**src/rtl/syn_lb_arb_if.sv**
```systemverilog
// Shared local-bus (syn_lb) segment between the arbiter and the register decoder.
// The arbiter is the master; the decoder answers reads as the slave.
interface syn_lb_arb_if #(
    parameter int ADDR_W = 8,
    parameter int DATA_W = 32
);
    logic              lb_rd_en;
    logic              lb_wr_en;
    logic              lb_wr_valid;
    logic [ADDR_W-1:0] lb_addr;
    logic [DATA_W-1:0] lb_wr_data;
    logic              lb_rd_valid;
    logic [DATA_W-1:0] lb_rd_data;

    modport master (
        output lb_rd_en, lb_wr_en, lb_wr_valid, lb_addr, lb_wr_data,
        input  lb_rd_valid, lb_rd_data
    );

    modport slave (
        input  lb_rd_en, lb_wr_en, lb_wr_valid, lb_addr, lb_wr_data,
        output lb_rd_valid, lb_rd_data
    );
endinterface

```
**src/rtl/syn_lb_arb.sv**
```systemverilog
// Round-robin arbiter serialising single read/write transactions from NUM_REQ
// host requesters onto one syn_lb slave segment, with a read-response timeout.
module syn_lb_arb #(
    parameter int                NUM_REQ      = 4,
    parameter int                DATA_W       = 32,
    parameter int                ADDR_W       = 8,
    parameter int                TIMEOUT_CYC  = 64,
    parameter logic [DATA_W-1:0] TIMEOUT_DATA = DATA_W'(32'hDEAD_BEEF),
    localparam int               ID_W         = $clog2(NUM_REQ)
) (
    input  logic                       clk_ir,
    input  logic                       rst_il,
    input  logic [NUM_REQ-1:0]         req_rd_en,
    input  logic [NUM_REQ-1:0]         req_wr_en,
    input  logic [NUM_REQ*ADDR_W-1:0]  req_addr,
    input  logic [NUM_REQ*DATA_W-1:0]  req_wr_data,
    output logic [NUM_REQ-1:0]         req_ack,
    output logic [NUM_REQ-1:0]         rsp_rd_valid,
    output logic [DATA_W-1:0]          rsp_rd_data,
    output logic                       rd_timeout,
    output logic                       busy,
    output logic [ID_W-1:0]            gnt_id,
    syn_lb_arb_if.master               lb
);

    localparam int CNT_W = (TIMEOUT_CYC > 1) ? $clog2(TIMEOUT_CYC) : 1;

    typedef enum logic [1:0] {
        S_IDLE,
        S_ISSUE,
        S_WAIT_RD,
        S_RESP
    } state_t;

    state_t              state, state_n;
    logic [ID_W-1:0]     rr_ptr, rr_ptr_n;
    logic [CNT_W-1:0]    cnt, cnt_n;
    logic                win_wr, win_wr_n;
    logic [ID_W-1:0]     gnt_id_n;
    logic [ADDR_W-1:0]   addr_n;
    logic [DATA_W-1:0]   wdata_n;
    logic [DATA_W-1:0]   rdata_n;
    logic [NUM_REQ-1:0]  ack_n, rv_n;
    logic                to_n, rd_en_n, wr_en_n;

    logic [NUM_REQ-1:0]  pending;
    logic                grant_found;
    logic [ID_W-1:0]     grant_id;

    assign pending = req_rd_en | req_wr_en;

    // First pending requester strictly after the last winner, wrapping around.
    always_comb begin
        grant_found = 1'b0;
        grant_id    = '0;
        for (int off = 1; off <= NUM_REQ; off++) begin
            if (!grant_found && pending[(int'(rr_ptr) + off) % NUM_REQ]) begin
                grant_found = 1'b1;
                grant_id    = ID_W'((int'(rr_ptr) + off) % NUM_REQ);
            end
        end
    end

    // Every output is registered, so the comb block computes next-cycle values.
    always_comb begin
        // NOTE: every variable gets a default before the case so no path infers a latch.
        state_n  = state;
        rr_ptr_n = rr_ptr;
        cnt_n    = cnt;
        win_wr_n = win_wr;
        gnt_id_n = gnt_id;
        addr_n   = lb.lb_addr;
        wdata_n  = lb.lb_wr_data;
        rdata_n  = rsp_rd_data;
        ack_n    = '0;
        rv_n     = '0;
        to_n     = 1'b0;
        rd_en_n  = 1'b0;
        wr_en_n  = 1'b0;

        case (state)
            S_IDLE: begin
                if (grant_found) begin
                    state_n  = S_ISSUE;
                    rr_ptr_n = grant_id;
                    gnt_id_n = grant_id;
                    win_wr_n = req_wr_en[grant_id];
                    addr_n   = req_addr[int'(grant_id)*ADDR_W +: ADDR_W];
                    wdata_n  = req_wr_data[int'(grant_id)*DATA_W +: DATA_W];
                    wr_en_n  = req_wr_en[grant_id];
                    rd_en_n  = !req_wr_en[grant_id];
                    // A write completes on the bus strobe itself, so ack rides with it.
                    if (req_wr_en[grant_id]) ack_n = NUM_REQ'(1) << grant_id;
                end
            end

            S_ISSUE: begin
                if (win_wr) begin
                    state_n = S_IDLE;
                end else begin
                    state_n = S_WAIT_RD;
                    cnt_n   = '0;
                end
            end

            S_WAIT_RD: begin
                if (lb.lb_rd_valid) begin
                    state_n = S_RESP;
                    rdata_n = lb.lb_rd_data;
                    ack_n   = NUM_REQ'(1) << gnt_id;
                    rv_n    = NUM_REQ'(1) << gnt_id;
                end else if (cnt == CNT_W'(TIMEOUT_CYC - 1)) begin
                    state_n = S_RESP;
                    rdata_n = TIMEOUT_DATA;
                    ack_n   = NUM_REQ'(1) << gnt_id;
                    rv_n    = NUM_REQ'(1) << gnt_id;
                    to_n    = 1'b1;
                end else begin
                    cnt_n = cnt + 1'b1;
                end
            end

            S_RESP: begin
                state_n = S_IDLE;
            end

            default: begin
                state_n = S_IDLE;
            end
        endcase
    end

    always_ff @(posedge clk_ir or negedge rst_il) begin
        if (!rst_il) begin
            state          <= S_IDLE;
            rr_ptr         <= ID_W'(NUM_REQ - 1);
            cnt            <= '0;
            win_wr         <= 1'b0;
            gnt_id         <= '0;
            req_ack        <= '0;
            rsp_rd_valid   <= '0;
            rsp_rd_data    <= '0;
            rd_timeout     <= 1'b0;
            busy           <= 1'b0;
            lb.lb_rd_en    <= 1'b0;
            lb.lb_wr_en    <= 1'b0;
            lb.lb_wr_valid <= 1'b0;
            lb.lb_addr     <= '0;
            lb.lb_wr_data  <= '0;
        end else begin
            // NOTE: non-blocking assignments so all registers update from pre-edge values.
            state          <= state_n;
            rr_ptr         <= rr_ptr_n;
            cnt            <= cnt_n;
            win_wr         <= win_wr_n;
            gnt_id         <= gnt_id_n;
            req_ack        <= ack_n;
            rsp_rd_valid   <= rv_n;
            rsp_rd_data    <= rdata_n;
            rd_timeout     <= to_n;
            busy           <= (state_n != S_IDLE);
            lb.lb_rd_en    <= rd_en_n;
            lb.lb_wr_en    <= wr_en_n;
            lb.lb_wr_valid <= wr_en_n;
            lb.lb_addr     <= addr_n;
            lb.lb_wr_data  <= wdata_n;
        end
    end

endmodule
```
**src/flat_wrapper.sv**
```systemverilog
// flat-port wrapper written by rule: the top's interface ports become plain ports
module syn_lb_arb_flat 
#(
    parameter int                NUM_REQ      = 4,
    parameter int                DATA_W       = 32,
    parameter int                ADDR_W       = 8,
    parameter int                TIMEOUT_CYC  = 64,
    parameter logic [DATA_W-1:0] TIMEOUT_DATA = DATA_W'(32'hDEAD_BEEF),
    localparam int               ID_W         = $clog2(NUM_REQ)
)
  (clk_ir, rst_il, req_rd_en, req_wr_en, req_addr, req_wr_data, req_ack, rsp_rd_valid, rsp_rd_data, rd_timeout, busy, gnt_id, lb_lb_rd_en, lb_lb_wr_en, lb_lb_wr_valid, lb_lb_addr, lb_lb_wr_data, lb_lb_rd_valid, lb_lb_rd_data);
  syn_lb_arb_if #(.ADDR_W(ADDR_W), .DATA_W(DATA_W)) lb_i ();
  input  logic clk_ir;
  input  logic rst_il;
  input  logic [NUM_REQ-1:0] req_rd_en;
  input  logic [NUM_REQ-1:0] req_wr_en;
  input  logic [NUM_REQ*ADDR_W-1:0] req_addr;
  input  logic [NUM_REQ*DATA_W-1:0] req_wr_data;
  output logic [NUM_REQ-1:0] req_ack;
  output logic [NUM_REQ-1:0] rsp_rd_valid;
  output logic [DATA_W-1:0] rsp_rd_data;
  output logic rd_timeout;
  output logic busy;
  output logic [ID_W-1:0] gnt_id;
  output wire logic [$bits(lb_i.lb_rd_en)-1:0] lb_lb_rd_en;
  output wire logic [$bits(lb_i.lb_wr_en)-1:0] lb_lb_wr_en;
  output wire logic [$bits(lb_i.lb_wr_valid)-1:0] lb_lb_wr_valid;
  output wire logic [$bits(lb_i.lb_addr)-1:0] lb_lb_addr;
  output wire logic [$bits(lb_i.lb_wr_data)-1:0] lb_lb_wr_data;
  input wire logic [$bits(lb_i.lb_rd_valid)-1:0] lb_lb_rd_valid;
  input wire logic [$bits(lb_i.lb_rd_data)-1:0] lb_lb_rd_data;
  assign lb_lb_rd_en = lb_i.lb_rd_en;
  assign lb_lb_wr_en = lb_i.lb_wr_en;
  assign lb_lb_wr_valid = lb_i.lb_wr_valid;
  assign lb_lb_addr = lb_i.lb_addr;
  assign lb_lb_wr_data = lb_i.lb_wr_data;
  assign lb_i.lb_rd_valid = lb_lb_rd_valid;
  assign lb_i.lb_rd_data = lb_lb_rd_data;
  syn_lb_arb #(.NUM_REQ(NUM_REQ), .DATA_W(DATA_W), .ADDR_W(ADDR_W), .TIMEOUT_CYC(TIMEOUT_CYC), .TIMEOUT_DATA(TIMEOUT_DATA)) u_core (.clk_ir(clk_ir), .rst_il(rst_il), .req_rd_en(req_rd_en), .req_wr_en(req_wr_en), .req_addr(req_addr), .req_wr_data(req_wr_data), .req_ack(req_ack), .rsp_rd_valid(rsp_rd_valid), .rsp_rd_data(rsp_rd_data), .rd_timeout(rd_timeout), .busy(busy), .gnt_id(gnt_id), .lb(lb_i));
endmodule
```
**config.mk**
```make
export PLATFORM = asap7
export DESIGN_NAME = syn_lb_arb_flat
export DESIGN_NICKNAME = d
export VERILOG_FILES = /design/src/rtl/syn_lb_arb_if.sv /design/src/rtl/syn_lb_arb.sv /design/src/flat_wrapper.sv
export SDC_FILE = /design/constraint.sdc
export NUM_CORES = 1
export LEC_CHECK = 0
export CAP_MARGIN = 5
export CORE_ASPECT_RATIO = 0.8
export CORE_MARGIN = 2.5
export CORE_UTILIZATION = 40
export CORNER = TC
export CTS_BUF_LIST = BUFx4_ASAP7_75t_R BUFx8_ASAP7_75t_R
export DETAILED_ROUTE_END_ITERATION = 8
export DONT_BUFFER_PORTS = 1
export GPL_TIMING_DRIVEN = 0
export PLACE_DENSITY_LB_ADDON = 0.12
export SLEW_MARGIN = 25
export SYNTH_ARGS = -nofsm -noshare
export SYNTH_HDL_FRONTEND = slang
export SYNTH_SLANG_ARGS = --single-unit
```
**constraint.sdc**
```tcl
# times in ps, capacitances in fF
create_clock -name clk_ir -period 440 [get_ports clk_ir]
set_clock_uncertainty 5 [all_clocks]
set_input_delay 22 -clock clk_ir [delete_from_list [all_inputs] [get_ports clk_ir]]
set_output_delay 22 -clock clk_ir [all_outputs]
set_load 5 [all_outputs]
```
# ---- Yosys cells after proc, flatten, opt, wreduce, memory -nomap -nowiden
# Cells that the tools add are included.
dict set report totals {
  ff_bits 97
  latchBits 0
  ramBits 0
  rom_bits 0
  elab_cells 104
  memories 0
}
dict set report op_classes {
  add_sub_neg 5
  multipliers 0
  div 0
  n_lt_le_gt_ge 5
  eq_ne 7
  shifts 4
  n_mux 46
  bitwise_logic 5
  n_reduce_logical 18
}
# cell n
set op_table {}
lappend op_table {{128-bit by 8-bit variable part select with 32-bit output} 1}
lappend op_table {{32-bit two-way mux} 2}
lappend op_table {{32-bit by 6-bit variable part select with 8-bit output} 1}
lappend op_table {{1-bit two-way mux} 20}
lappend op_table {{4-bit two-way mux} 5}
lappend op_table {{6-bit two-way mux} 3}
lappend op_table {{3-bit by 4-bit < comparator with 1-bit output, second input constant} 4}
lappend op_table {{2-bit two-way mux} 8}
lappend op_table {{6-bit one-hot mux with 2 select lines} 1}
lappend op_table {{1-bit binary-select mux with 2-bit select} 5}
lappend op_table {{2-bit one-hot mux with 4 select lines} 1}
lappend op_table {{4-bit one-hot mux with 2 select lines} 1}
lappend op_table {{2-bit OR reduction} 4}
lappend op_table {{1-bit by 2-bit left shift with 4-bit output, first input constant} 2}
lappend op_table {{6-bit by 1-bit adder with 6-bit output, second input constant} 1}
lappend op_table {{6-bit equality test, second input constant} 1}
lappend op_table {{2-bit != test, second input constant} 3}
lappend op_table {{2-bit nonzero test} 3}
lappend op_table {{2-bit by 1-bit adder with 2-bit output, second input constant} 2}
lappend op_table {{2-bit adder, second input constant} 2}
lappend op_table {{1-bit AND, first input constant} 4}
lappend op_table {{2-bit equality test, second input constant} 2}
lappend op_table {{1-bit logical NOT} 4}
lappend op_table {{4-bit OR} 1}
lappend op_table {{other kinds (6)} 9}

# ---- Longest topological paths before layout
# Gate-level depths: netlist of the first run.
dict set report depth {
  ltp_word 21
  depth_mapped 9
}

# ---- Least setup slack after synthesis of the first run
# No wires, ideal clock.
dict set report synth_timing {
  kind {register to register}
  start {register u_core.cnt[0]}
  end {register u_core.rsp_rd_data[0]}
  arrival_time_ps 255.1
  required_ps 407.3
  path_slack_ps 152.1
  stages_incl_launch_ff 6
  cell_sequence {DFFASRHQNx1 -> OR4x1 -> OR3x1 -> AO21x2 -> BUFx3 -> AOI22x1}
}
dict set report synth_via {
  elab_chain_len 3
}
# item line_no
set synth_rtl {}
lappend synth_rtl {{from (decl)} syn_lb_arb.sv:37} ;# logic [CNT_W-1:0] cnt, cnt_n;
lappend synth_rtl {{from (signal assigned)} syn_lb_arb.sv:154} ;# cnt <= cnt_n;
lappend synth_rtl {{6-bit equality test} syn_lb_arb.sv:112} ;# end else if (cnt == CNT_W'(TIMEOUT_CYC - 1)) begin
lappend synth_rtl {{2-bit nonzero test (no source line)} n/a}
lappend synth_rtl {{2-bit AND reduction (no source line)} n/a}
lappend synth_rtl {{to (signal assigned)} syn_lb_arb.sv:159} ;# rsp_rd_data <= rdata_n;
lappend synth_rtl {{to (decl)} syn_lb_arb.sv:19} ;# output logic [DATA_W-1:0] rsp_rd_data,
# Every way passes these cells.
# A chain may end at the register's enable or synchronous reset.

# ---- Worst setup path after layout of the first run
dict set report layout_timing {
  start {register u_core.rr_ptr[1]}
  end {register, netlist name u_core.lb.lb_wr_data[23]}
}
dict set report layout_via {
  elab_chain_len 15
  elab_cells_between_ends 32
  classes_between {add/sub (4); shift (1); mux (20); reduce/logical (7)}
}
# item line_no
set layout_rtl {}
lappend layout_rtl {{from (decl)} syn_lb_arb.sv:36} ;# logic [ID_W-1:0] rr_ptr, rr_ptr_n;
lappend layout_rtl {{from (signal assigned)} syn_lb_arb.sv:136} ;# rr_ptr <= ID_W'(NUM_REQ - 1);
lappend layout_rtl {{from (signal assigned)} syn_lb_arb.sv:153} ;# rr_ptr <= rr_ptr_n;
lappend layout_rtl {{2-bit by 1-bit adder with 2-bit output} {syn_lb_arb.sv:57, syn_lb_arb.sv:59}}
lappend layout_rtl {{1-bit binary-select mux with 2-bit select} syn_lb_arb.sv:57} ;# if (!grant_found && pending[(int'(rr_ptr) + off) % NUM_REQ]) begin
lappend layout_rtl {{1-bit two-way mux (implied by the code) (2 in a row)} syn_lb_arb.sv:57}
lappend layout_rtl {{1-bit two-way mux} syn_lb_arb.sv:57}
lappend layout_rtl {{1-bit logical NOT} syn_lb_arb.sv:57}
lappend layout_rtl {{1-bit logical AND} syn_lb_arb.sv:57}
lappend layout_rtl {{1-bit two-way mux} syn_lb_arb.sv:57}
lappend layout_rtl {{1-bit logical NOT} syn_lb_arb.sv:57}
lappend layout_rtl {{1-bit logical AND} syn_lb_arb.sv:57}
lappend layout_rtl {{1-bit two-way mux} syn_lb_arb.sv:57}
lappend layout_rtl {{1-bit logical NOT} syn_lb_arb.sv:57}
lappend layout_rtl {{1-bit logical AND} syn_lb_arb.sv:57}
lappend layout_rtl {{2-bit two-way mux or 1-bit two-way mux (tied branches)} syn_lb_arb.sv:57}
lappend layout_rtl {{128-bit by 8-bit variable part select with 32-bit output or 2-bit AND reduction (tied branches)} n/a}
# Parallel ways exist; a longest one is shown, timed or not. The select of a mux whose other input is x is not followed.

==> results of run 1 <==
[metrics by stage]
step,hold WS [ps],instances
after global routing,-12.0,1184
final,-7.30,1184
after global placement,2.45,802
after floorplan,-9.67,708
after detailed placement,2.01,802
after CTS,-36.2,985
[kinds of logic after synthesis]
| kind of cell | after synthesis | synth area share, % |
|---|---|---|
| other cells | 1 | 0.0507 |
| compound gates | 217 | 34.1 |
| buf+inv | 190 | 12.2 |
| flops | 97 | 42.6 |
| simple gates | 107 | 11.1 |
[cell type report]
cell class              count  area, sq um
flip-flops and latches     97         36.8
repair buffers            366         26.9
plain buffers              51         4.39
clock buffers              10         1.09
tie cells                  97         4.24
well taps                  94         2.74
clock inverters             6         1.27
multi-input cells         324         39.0
inverters                 139         6.14
fillers                  1041         85.1
[timing repair]
item                                   in CTS  in global routing
setup endpoints to repair                   0                  0
hold buffers                              167                199
endpoints found under the hold margin     181                 84
[cell usage after synthesis, types with 4 or more instances]
library cell / n
INVx1: 137
DFFASRHQNx1: 97
AO221x1: 40
AOI21x1: 28
OAI21x1: 28
AND3x1: 27
OR3x1: 27
BUFx2: 25
AOI22x1: 24
NAND2x1: 24
OA22x2: 21
BUFx3: 20
OA211x2: 19
OA31x2: 19
AO21x1: 11
OA21x2: 11
AO32x1: 8
AND2x2: 7
NOR2x1: 7
OR2x2: 6
OR4x1: 5
BUFx6f: 4
[routing by layer]
metal / part of all wire (%) / vias to the layer above / routed length [um]
M1: - / 2972 / -
M2: 30 / 4251 / 908
M3: 42 / 742 / 1270
M4: 17 / 206 / 524
M5: 10 / 0 / 315
M6: 0 / 0 / 0
M7: 0 / - / 0
[state kept, by name, indices dropped and copies added (netlist names)]
name                  flops
u_core.lb.lb_wr_data     32
u_core.rsp_rd_data       32
u_core.lb.lb_addr         8
u_core.cnt                6
u_core.req_ack            4
u_core.rsp_rd_valid       4
u_core.gnt_id             2
u_core.rr_ptr             2
u_core.state              2
u_core.busy               1
u_core.lb.lb_rd_en        1
u_core.lb.lb_wr_en        1
u_core.rd_timeout         1
u_core.win_wr             1
[critical path, stage by stage, from the launching register on]
cell and delay (ps):
DFFASRHQNx1 66, BUFx6f 26, INVx4 15, AO21x1 20, AO21x1 19, AND3x1 28, BUFx6f 21, BUFx3 28
AND3x1 29, BUFx2 19, OA31x2 27, BUFx2 17, BUFx2 17
[worst paths after layout]
kind | from | to
min in group asynchronous | rst_il | u_core.rr_ptr[1]
hold / removal | req_wr_data[71] | u_core.lb.lb_wr_data[7]
setup / recovery | u_core.rr_ptr[1] | u_core.lb.lb_wr_data[23]
setup reg to reg | u_core.rr_ptr[1] | u_core.lb.lb_wr_data[23]
hold reg to reg | u_core.cnt[3] | u_core.cnt[3]
max in group asynchronous | rst_il | u_core.rsp_rd_data[25]
[power by group]
part | total [mW] | switching (mW) | internal, mW
Clock | 0.155 | 0.100 | 0.0549
Combinational | 1.38 | 0.727 | 0.650
Sequential | 0.503 | 0.0725 | 0.430
Total | 2.03 | 0.899 | 1.14
==> impl_results.md, run 1 <==
* First-pass GRT wire length at 4020 um
* Area grow syn2layout at 41.9%
* Max clock buf depth at 2
* Final Net Count at 1288
* Top-area cell type share of the netlist area at 42.6%
* Syn avg cell area at 0.141 sq um
* Max_cap viols at 0
* Cts bufs inserted at 9
* PwrDens at 16600 mW/mm^2
* Die height at 18.1 um
* CP startpoint kind: flip-flop
* Primary FF master, synth: DFFASRHQNx1
* Worst hold slack at -7.30 ps
* Synth area leaders: DFFASRHQNx1, INVx1, AO221x1
* Detailed Place HPWL at 2190 um
* Fin. max-slew vios at 0
* Ys async rst share at 100%
* Die X at 21.4 um
* Maximum VDD drop at 0.00669 V
* Post-synth top area cell: DFFASRHQNx1
* Leak at 84.7 nW
* Largest net degree at the start of global routing at 96
* Fin crit share at 80.6%
* Most used routing layer: M2
* CTS tree: done
* Most common cell after layout, fill and taps aside: BUFx2
* Final Hold Viols at 12
* Seq/Total Area, Yosys at 42.6%
* Max Fclk at 2820 MHz
* Worst hold stages at 3
* Worst slack, placed at 136 ps
* Initial Utilization at 41.6%
* Critical path arrival at 403 ps
* Slew of the pin with the lowest slew margin at 172 ps
* Vias in the first global route at 6815
* Final core occ at 59.0%
* Drt first-iter violations at 276
* First-pass iteration count of the detailed router at 4
* Register bit total from synthesis at 97
* Slew HR at 46.2%
* Post-Synthesis Cells at 612
* Fraction of layout cells with a size suffix above 1 at 48.3%
* CTS clock-pin slew for the worst setup and hold paths at 31 ps
* Top Ports at 290
* Routed wire length at 3020 um
* Site Rows at 47
* Crit end category: flip-flop
* Final critical-path required period at 355 ps
* # diodes at 0
* CTS Sinks at 97
* Setup TNS at 0 ps
* Die footprint at 389 sq um
* Mapped Area at 86.3 sq um
* R2R Setup Slk at 85 ps
* Clock Root Buffer: BUFx4
* Routing usage on M3 at 14.4%
* Final WS setup at 85.4 ps
* Final ANT Viol Nets at 0
* Final setup vio count at 0
* Placer Congestion at 0.561
* Core ar. at 208 sq um
* Total power at 2.03 mW
* M2 usage at 15.3%
* Drc violations at 0
* M4 GRT Util at 7.20%
* Cells on worst reg2reg path at 12
* Most frequent cells in the layout: BUFx2, INVx1, DFFASRHQNx1, TIEHIx1, AO221x1
* WP data required at 488 ps
* Failing checks: hold timing
* Status: finished, violations left
* Post-CTS Setup Inserts at 0
* Worst skew pair latency at 69 ps
* Crit-path max FO at 10
* Port-buffer cells at 0
* Via/cell ratio at 6.90
* Htree depth at 3
* Yosys cell types at 35
* Synth warnings at 1
* Crit path kind: reg2reg
* Hold WC Path Type: in2reg
* DR WL/cell at 2.55 um
* Placed instance area at 93.3 sq um
* Routed via count at 8171
* Gr ovfl total at 0
* Final Cell Area at 123 sq um
* RSZ-0062 raised after global routing: no
* All-Layer GR Usage at 8.36%
No activity file was read; power rests on OpenSTA's default activity.
==> inputs of run 2 (changes only) <==
ABC_AREA = 1   (was default)
clock period = 348 ps   (was 440 ps; I/O delays follow)
==> run 2 against run 1 <==
  * The flow finishes with violations (hold timing, setup timing)
  * Cell area increased by 23%
  * Non-clock buffer count increased by 124
  * First-iteration DRC count decreased by 41%
  * Global-route usage increased by 0.39 points
  * Maximum frequency decreased by 5.7%
  * Flip-flop and latch count unchanged
  * Cell count increased by 29%
  * Largest cell class unchanged
==> impl_results.md, run 2 <==
* Status: finished, violations left
* Failing checks: hold timing, setup timing
* Final setup vio count at 47
* Max Fclk at 2660 MHz
* M2 wire length at 1210 um
* Worst slack, placed at -46.5 ps
* Top Ports at 290
* First-pass iteration count of the detailed router at 4
* Initial Utilization at 40.8%
* Detailed Place HPWL at 2430 um
* CTS tree: done
* CP startpoint kind: flip-flop
* Worst path bufs/invs at 5
* CTS Sinks at 97
* Fin. max-slew vios at 0
* Slew HR at 43.3%
* Synth cell count leaders: INVx1, NAND2x1, AOI21x1, DFFASRHQNx1, NOR2x1
* All-Layer GR Usage at 8.75%
* Final ANT Viol Nets at 0
* Slew of the pin with the lowest slew margin at 182 ps
* Synth warnings at 1
* Drc violations at 0
* Most frequent CP cell: NAND2x2
* First-pass GRT wire length at 4620 um
* Routed wl M3 at 1550 um
* Clock Root Buffer: BUFx4
* Routed via count at 9437
* Worst hold slack at -20.2 ps
* WL M4 at 608 um
* Vias in the first global route at 7567
* Gr ovfl total at 0
* Largest net degree at the start of global routing at 98
* Syn avg cell area at 0.122 sq um
* Most common cell after layout, fill and taps aside: BUFx2
* Routed wire length at 3650 um
* Placed instance area at 105 sq um
* Mapped Area at 98.0 sq um
* Critical path arrival at 436 ps
* Final Hold Viols at 40
* Most frequent cells in the layout: BUFx2, INVx1, NAND2x1
* Hold WC Path Type: in2reg
* WP data required at 408 ps
* Placer Congestion at 0.547
* # diodes at 0
* Hold Path Origin: req_addr[11]
* Crit end category: flip-flop
* Cts bufs inserted at 9
* Via/cell ratio at 6.19
* CTS clock-pin slew for the worst setup and hold paths at 33 ps
* Critical Path Max Stage Delay at 65 ps
* RSZ-0062 raised after global routing: yes
* Post-Synthesis Cells at 806
* Die height at 19.0 um
* Core ar. at 240 sq um
* Max_cap viols at 0
* Die footprint at 427 sq um
* Synth area leaders: DFFASRHQNx1, NAND2x1, AOI21x1
* Fin crit share at 108%
* CP startpoint: u_core.rr_ptr[0]
* Htree depth at 3
* Top cell family by delay on the critical path: simple AND/OR/NAND/NOR gates
* Slowest CP cell: DFFASRHQNx1
* DR WL/cell at 2.40 um
* Die X at 22.5 um
* Max clock buf depth at 2
* Area grow syn2layout at 53.3%
* Primary FF master, synth: DFFASRHQNx1
* Site Rows at 51
* Post-synth top area cell: DFFASRHQNx1
* Final core occ at 62.6%
* Worst skew pair latency at 68 ps
* Crit path kind: reg2reg
* Most common cell in the netlist: INVx1
* Crit-path max FO at 8
* Top-area cell type share of the netlist area at 37.5%
* Port-buffer cells at 0
* Yosys cell types at 27
* Final critical-path required period at 376 ps
* Crit path cell chain: BUFx12 > INVx8 > OAI21x1 > NAND2x2 > INVx2 > NAND2x2 > NAND2x2 > NAND2x1 > OAI21x1 > BUFx6f > BUFx12f > NAND2x2 > NOR2x1 > AOI21x1 > AOI21x1
* Final WS setup at -28.1 ps
* Ys async rst share at 100%
* Drt first-iter violations at 164
* Seq/Total Area, Yosys at 37.5%
* Biggest regs: u_core.lb.lb_wr_data (32), u_core.rsp_rd_data (32), u_core.lb.lb_addr (8)
* Final Cell Area at 150 sq um
* Register bit total from synthesis at 97
* Final Net Count at 1620
* Worst reg2reg startpoint: u_core.rr_ptr[0]
* Fraction of layout cells with a size suffix above 1 at 46.2%
-- run 2: cell types whose count changed after synthesis, sizes merged, moves of 22 or more --
cell	previous run	this run
NAND2	24	156
OR3	27	1
OA21	11	33
AOI21	28	104
AO221	40	0
INV	139	191
NOR2	8	99
-- run 2: worst reg2reg max path, stage delays in order, from the launching register on --
cell         delay, ps
DFFASRHQNx1         65
BUFx12              33
INVx8               14
OAI21x1             18
NAND2x2             24
INVx2               14
NAND2x2             19
NAND2x2             13
NAND2x1             17
OAI21x1             21
BUFx6f              24
BUFx12f             19
NAND2x2             28
NOR2x1              26
AOI21x1             20
AOI21x1             12
-- run 2: through the flow --
stage | cells | hold WS, ps | setup TNS, ps
4_1_cts | 1261 | -40.5 | -890
3_5_place_dp | 1004 | -4.81 | -1883
2_1_floorplan | 902 | -14.3 | -320
6_report | 1524 | -20.2 | -1004
5_1_grt | 1524 | -25.7 | -1671
3_3_place_gp | 1004 | -4.88 | -1821
-- run 2: area by class of cell --
type | instances | area (sq um)
plain buffers | 38 | 5.86
clock buffers | 10 | 1.09
clock inverters | 6 | 0.904
fillers | 1182 | 89.9
inverters | 191 | 8.54
multi-input cells | 480 | 50.9
flip-flops and latches | 97 | 36.8
well taps | 102 | 2.97
tie cells | 97 | 4.24
repair buffers | 503 | 38.9
-- run 2: timing repair --
item / 4_1_cts / 5_1_grt
setup buffers: 21 / 6
hold buffers: 212 / 255
cloned: 8 / 2
endpoints found under the setup margin: 51 / 77
hold endpoints to repair: 186 / 78
pin swaps: 30 / 34
-- run 2: worst paths after layout --
path	to	slack [ps]	cells after the start
worst max-delay path	u_core.lb.lb_addr[1]	-28	15
worst min-delay path	u_core.lb.lb_addr[3]	-20	5
worst max register to register	u_core.lb.lb_addr[1]	-28	15
worst min register to register	u_core.rsp_rd_data[10]	51	1
max in group asynchronous	u_core.rr_ptr[1]	227	5
min in group asynchronous	u_core.lb.lb_rd_en	16	5
-- run 2: kinds of logic after synthesis --
family,after synthesis,share of synthesized area [%]
buffers and inverters,229,12.9
other,1,0.0446
AND/OR/NAND/NOR,281,25.8
flip-flops,97,37.5
AO/OA/AOI/OAI,196,23.4
XOR/XNOR,2,0.327
-- run 2: layer usage --
layer	track usage [%]	vias up	part of all wire, %
M5	3.61	0	7.7
M7	0	-	0
M4	6.66	187	17
M3	15.3	755	43
M1	-	3564	-
M6	0	0	0
M2	17.8	4931	33
Power of run 2 is not shown: default switching activity piles up to over one toggle a cycle in this logic, so the estimate is an artifact.
==> inputs of run 3 (changes only) <==
SLEW_MARGIN = 20   (was 25)
clock period = 400 ps   (was 348 ps; I/O delays follow)
==> run 3 against run 2 <==
  * The run ends with hold timing unresolved
  * Routed wire length decreased by 6.2%
  * Largest cell class unchanged
  * Non-clock buffer count is 43 lower
  * Critical endpoint is now u_core.lb.lb_wr_data[17]
  * First-iteration DRC count fell by 9.8%
  * Critical path depth did not move
  * Via count fell by 3.9%
  * Flip-flop and latch count stayed put
  * Count of clock-buffer cells in the layout unchanged
  * Maximum frequency down 4.6%
  * Critical path type unchanged
  * Core utilization down 3.3 points
  * Die area stayed put
  * Sequential share of layout area grew 1.4 points
  * Register-to-register slack better by 34 ps
==> impl_results.md, run 3 (synthesis results as in run 2) <==
* Hold Path Origin: req_addr[27]
* End of the worst register-to-register path: u_core.lb.lb_wr_data[17]
* Crit end category: flip-flop
* Fin crit share at 98.5%
* DR WL/cell at 2.32 um
* CTS clock-pin slew for the worst setup and hold paths at 34 ps
* Via/cell ratio at 6.13
* Failing checks: hold timing
* Final Hold Viols at 38
* Clock Root Buffer: BUFx4
* Crit path kind: reg2reg
* Placer Congestion at 0.558
* Gr ovfl total at 0
* Routed wire length at 3430 um
* Die X at 22.5 um
* Final Net Count at 1576
* First-pass GRT wire length at 4420 um
* Port-buffer cells at 0
* Worst hold stages at 5
* CTS Sinks at 97
* Routed via count at 9067
* Slew HR at 28.2%
* Site Rows at 51
* Final critical-path required period at 394 ps
* Max clock buf depth at 2
* Slew of the pin with the lowest slew margin at 230 ps
* Drc violations at 0
* Initial Utilization at 40.8%
* First-pass iteration count of the detailed router at 4
* Cts bufs inserted at 9
* All-Layer GR Usage at 8.36%
* # diodes at 0
* Status: finished, violations left
* Core ar. at 240 sq um
* Detailed Place HPWL at 2400 um
* Routed wl M3 at 1420 um
* Final setup vio count at 0
* Hold WC Path Type: in2reg
* CP startpoint kind: flip-flop
* Max Fclk at 2540 MHz
* Most common cell after layout, fill and taps aside: BUFx2
* Worst slack, placed at 7.69 ps
* Largest net degree at the start of global routing at 98
* Worst hold slack at -13.4 ps
* Final WS setup at 5.94 ps
* Crit-path max FO at 10
* Die height at 19.0 um
* RSZ-0062 raised after global routing: yes
* Vias in the first global route at 7547
* Drt first-iter violations at 148
* R2R Setup Slk at 6 ps
* Max_cap viols at 0
* Final ANT Viol Nets at 0
* Fin. max-slew vios at 0
* Critical path arrival at 437 ps
* Cells on worst reg2reg path at 15
* Biggest regs: u_core.lb.lb_wr_data (32), u_core.rsp_rd_data (32), u_core.lb.lb_addr (8)
* CTS tree: done
* Htree depth at 3
* Die footprint at 427 sq um
* Worst hold endpoint: u_core.lb.lb_addr[3]
* Top Ports at 290
* Fraction of layout cells with a size suffix above 1 at 41.5%
* WP data required at 443 ps
* Area grow syn2layout at 45.2%
* Worst skew pair latency at 69 ps
* Worst reg2reg startpoint: u_core.rr_ptr[0]
* M2 wire length at 1120 um
* WL M4 at 568 um
* Most frequent cells in the layout: BUFx2, INVx1, NAND2x1
[run 3: changes by cell type in the layout (fill, tap and decap cells not counted), moves of 3 or more]
cell     delta
BUFx2       -9
BUFx12f    -11
INVx1       +4
NAND2x1    +25
NOR2x2     -12
INVx2       -3
BUFx6f      -7
NAND2x2    -26
NOR2x1     +12
BUFx4f      -4
BUFx3      -13
[run 3: worst max-delay path by stage]
stage	startpoint	endpoint	slack, ps	depth (start not counted)
floorplan	u_core.rr_ptr[0]	u_core.lb.lb_addr[1]	42	14
global placement	u_core.rr_ptr[0]	u_core.lb.lb_addr[7]	7	14
detailed placement	u_core.rr_ptr[0]	u_core.lb.lb_wr_data[17]	8	14
CTS	u_core.rr_ptr[0]	u_core.lb.lb_wr_data[17]	4	14
global route	u_core.rr_ptr[0]	u_core.lb.lb_wr_data[17]	-11	14
finish	u_core.rr_ptr[0]	u_core.lb.lb_wr_data[17]	6	15
[run 3: layer usage]
layer	global-route usage, %	vias to the layer above
M7	0	-
M6	0	0
M5	4.72	4
M4	6.34	187
M3	14.2	703
M2	16.5	4698
M1	-	3475
[run 3: final cells by class]
type | count | area (sq um)
inverter | 191 | 8.47
tap | 102 | 2.97
sequential | 97 | 36.8
tie | 97 | 4.24
fill | 1246 | 97.9
timing repair buffer | 460 | 34.2
clock inverter | 6 | 1.34
clock buffer | 10 | 1.09
buffer | 38 | 4.59
multi-input combinational | 479 | 48.6
[run 3: timing repair]
action | CTS | global route
setup buffers | 0 | 7
hold buffers | 205 | 247
setup endpoints to repair | 0 | 48
hold endpoints to repair | 185 | 77
[run 3: stage by stage]
stage	hold slack, ps	instance area [sq um]	utilization, %	TNS [ps]	std cells
3_3_place_gp	-1.43	105	43.8	0	1004
4_1_cts	-40.2	123	51.1	0	1225
6_report	-13.4	142	59.2	0	1480
5_1_grt	-17.0	142	59.2	-149	1480
3_5_place_dp	-1.55	105	43.8	0	1004
2_1_floorplan	-11.7	102	-	0	902
[run 3: critical path: stages (launching register included)]
cell and delay (ps):
DFFASRHQNx1 65, BUFx12 33, BUFx6f 21, OAI21x1 12
INVx1 14, NOR2x1 18, NAND2x1 13, AOI21x1 20
NOR2x1 17, AOI21x1 30, BUFx6f 34, BUFx12f 24
NAND2x1 13, NAND2x1 15, AOI21x1 12, AOI21x1 14
Power of run 3 is left out for the same reason.
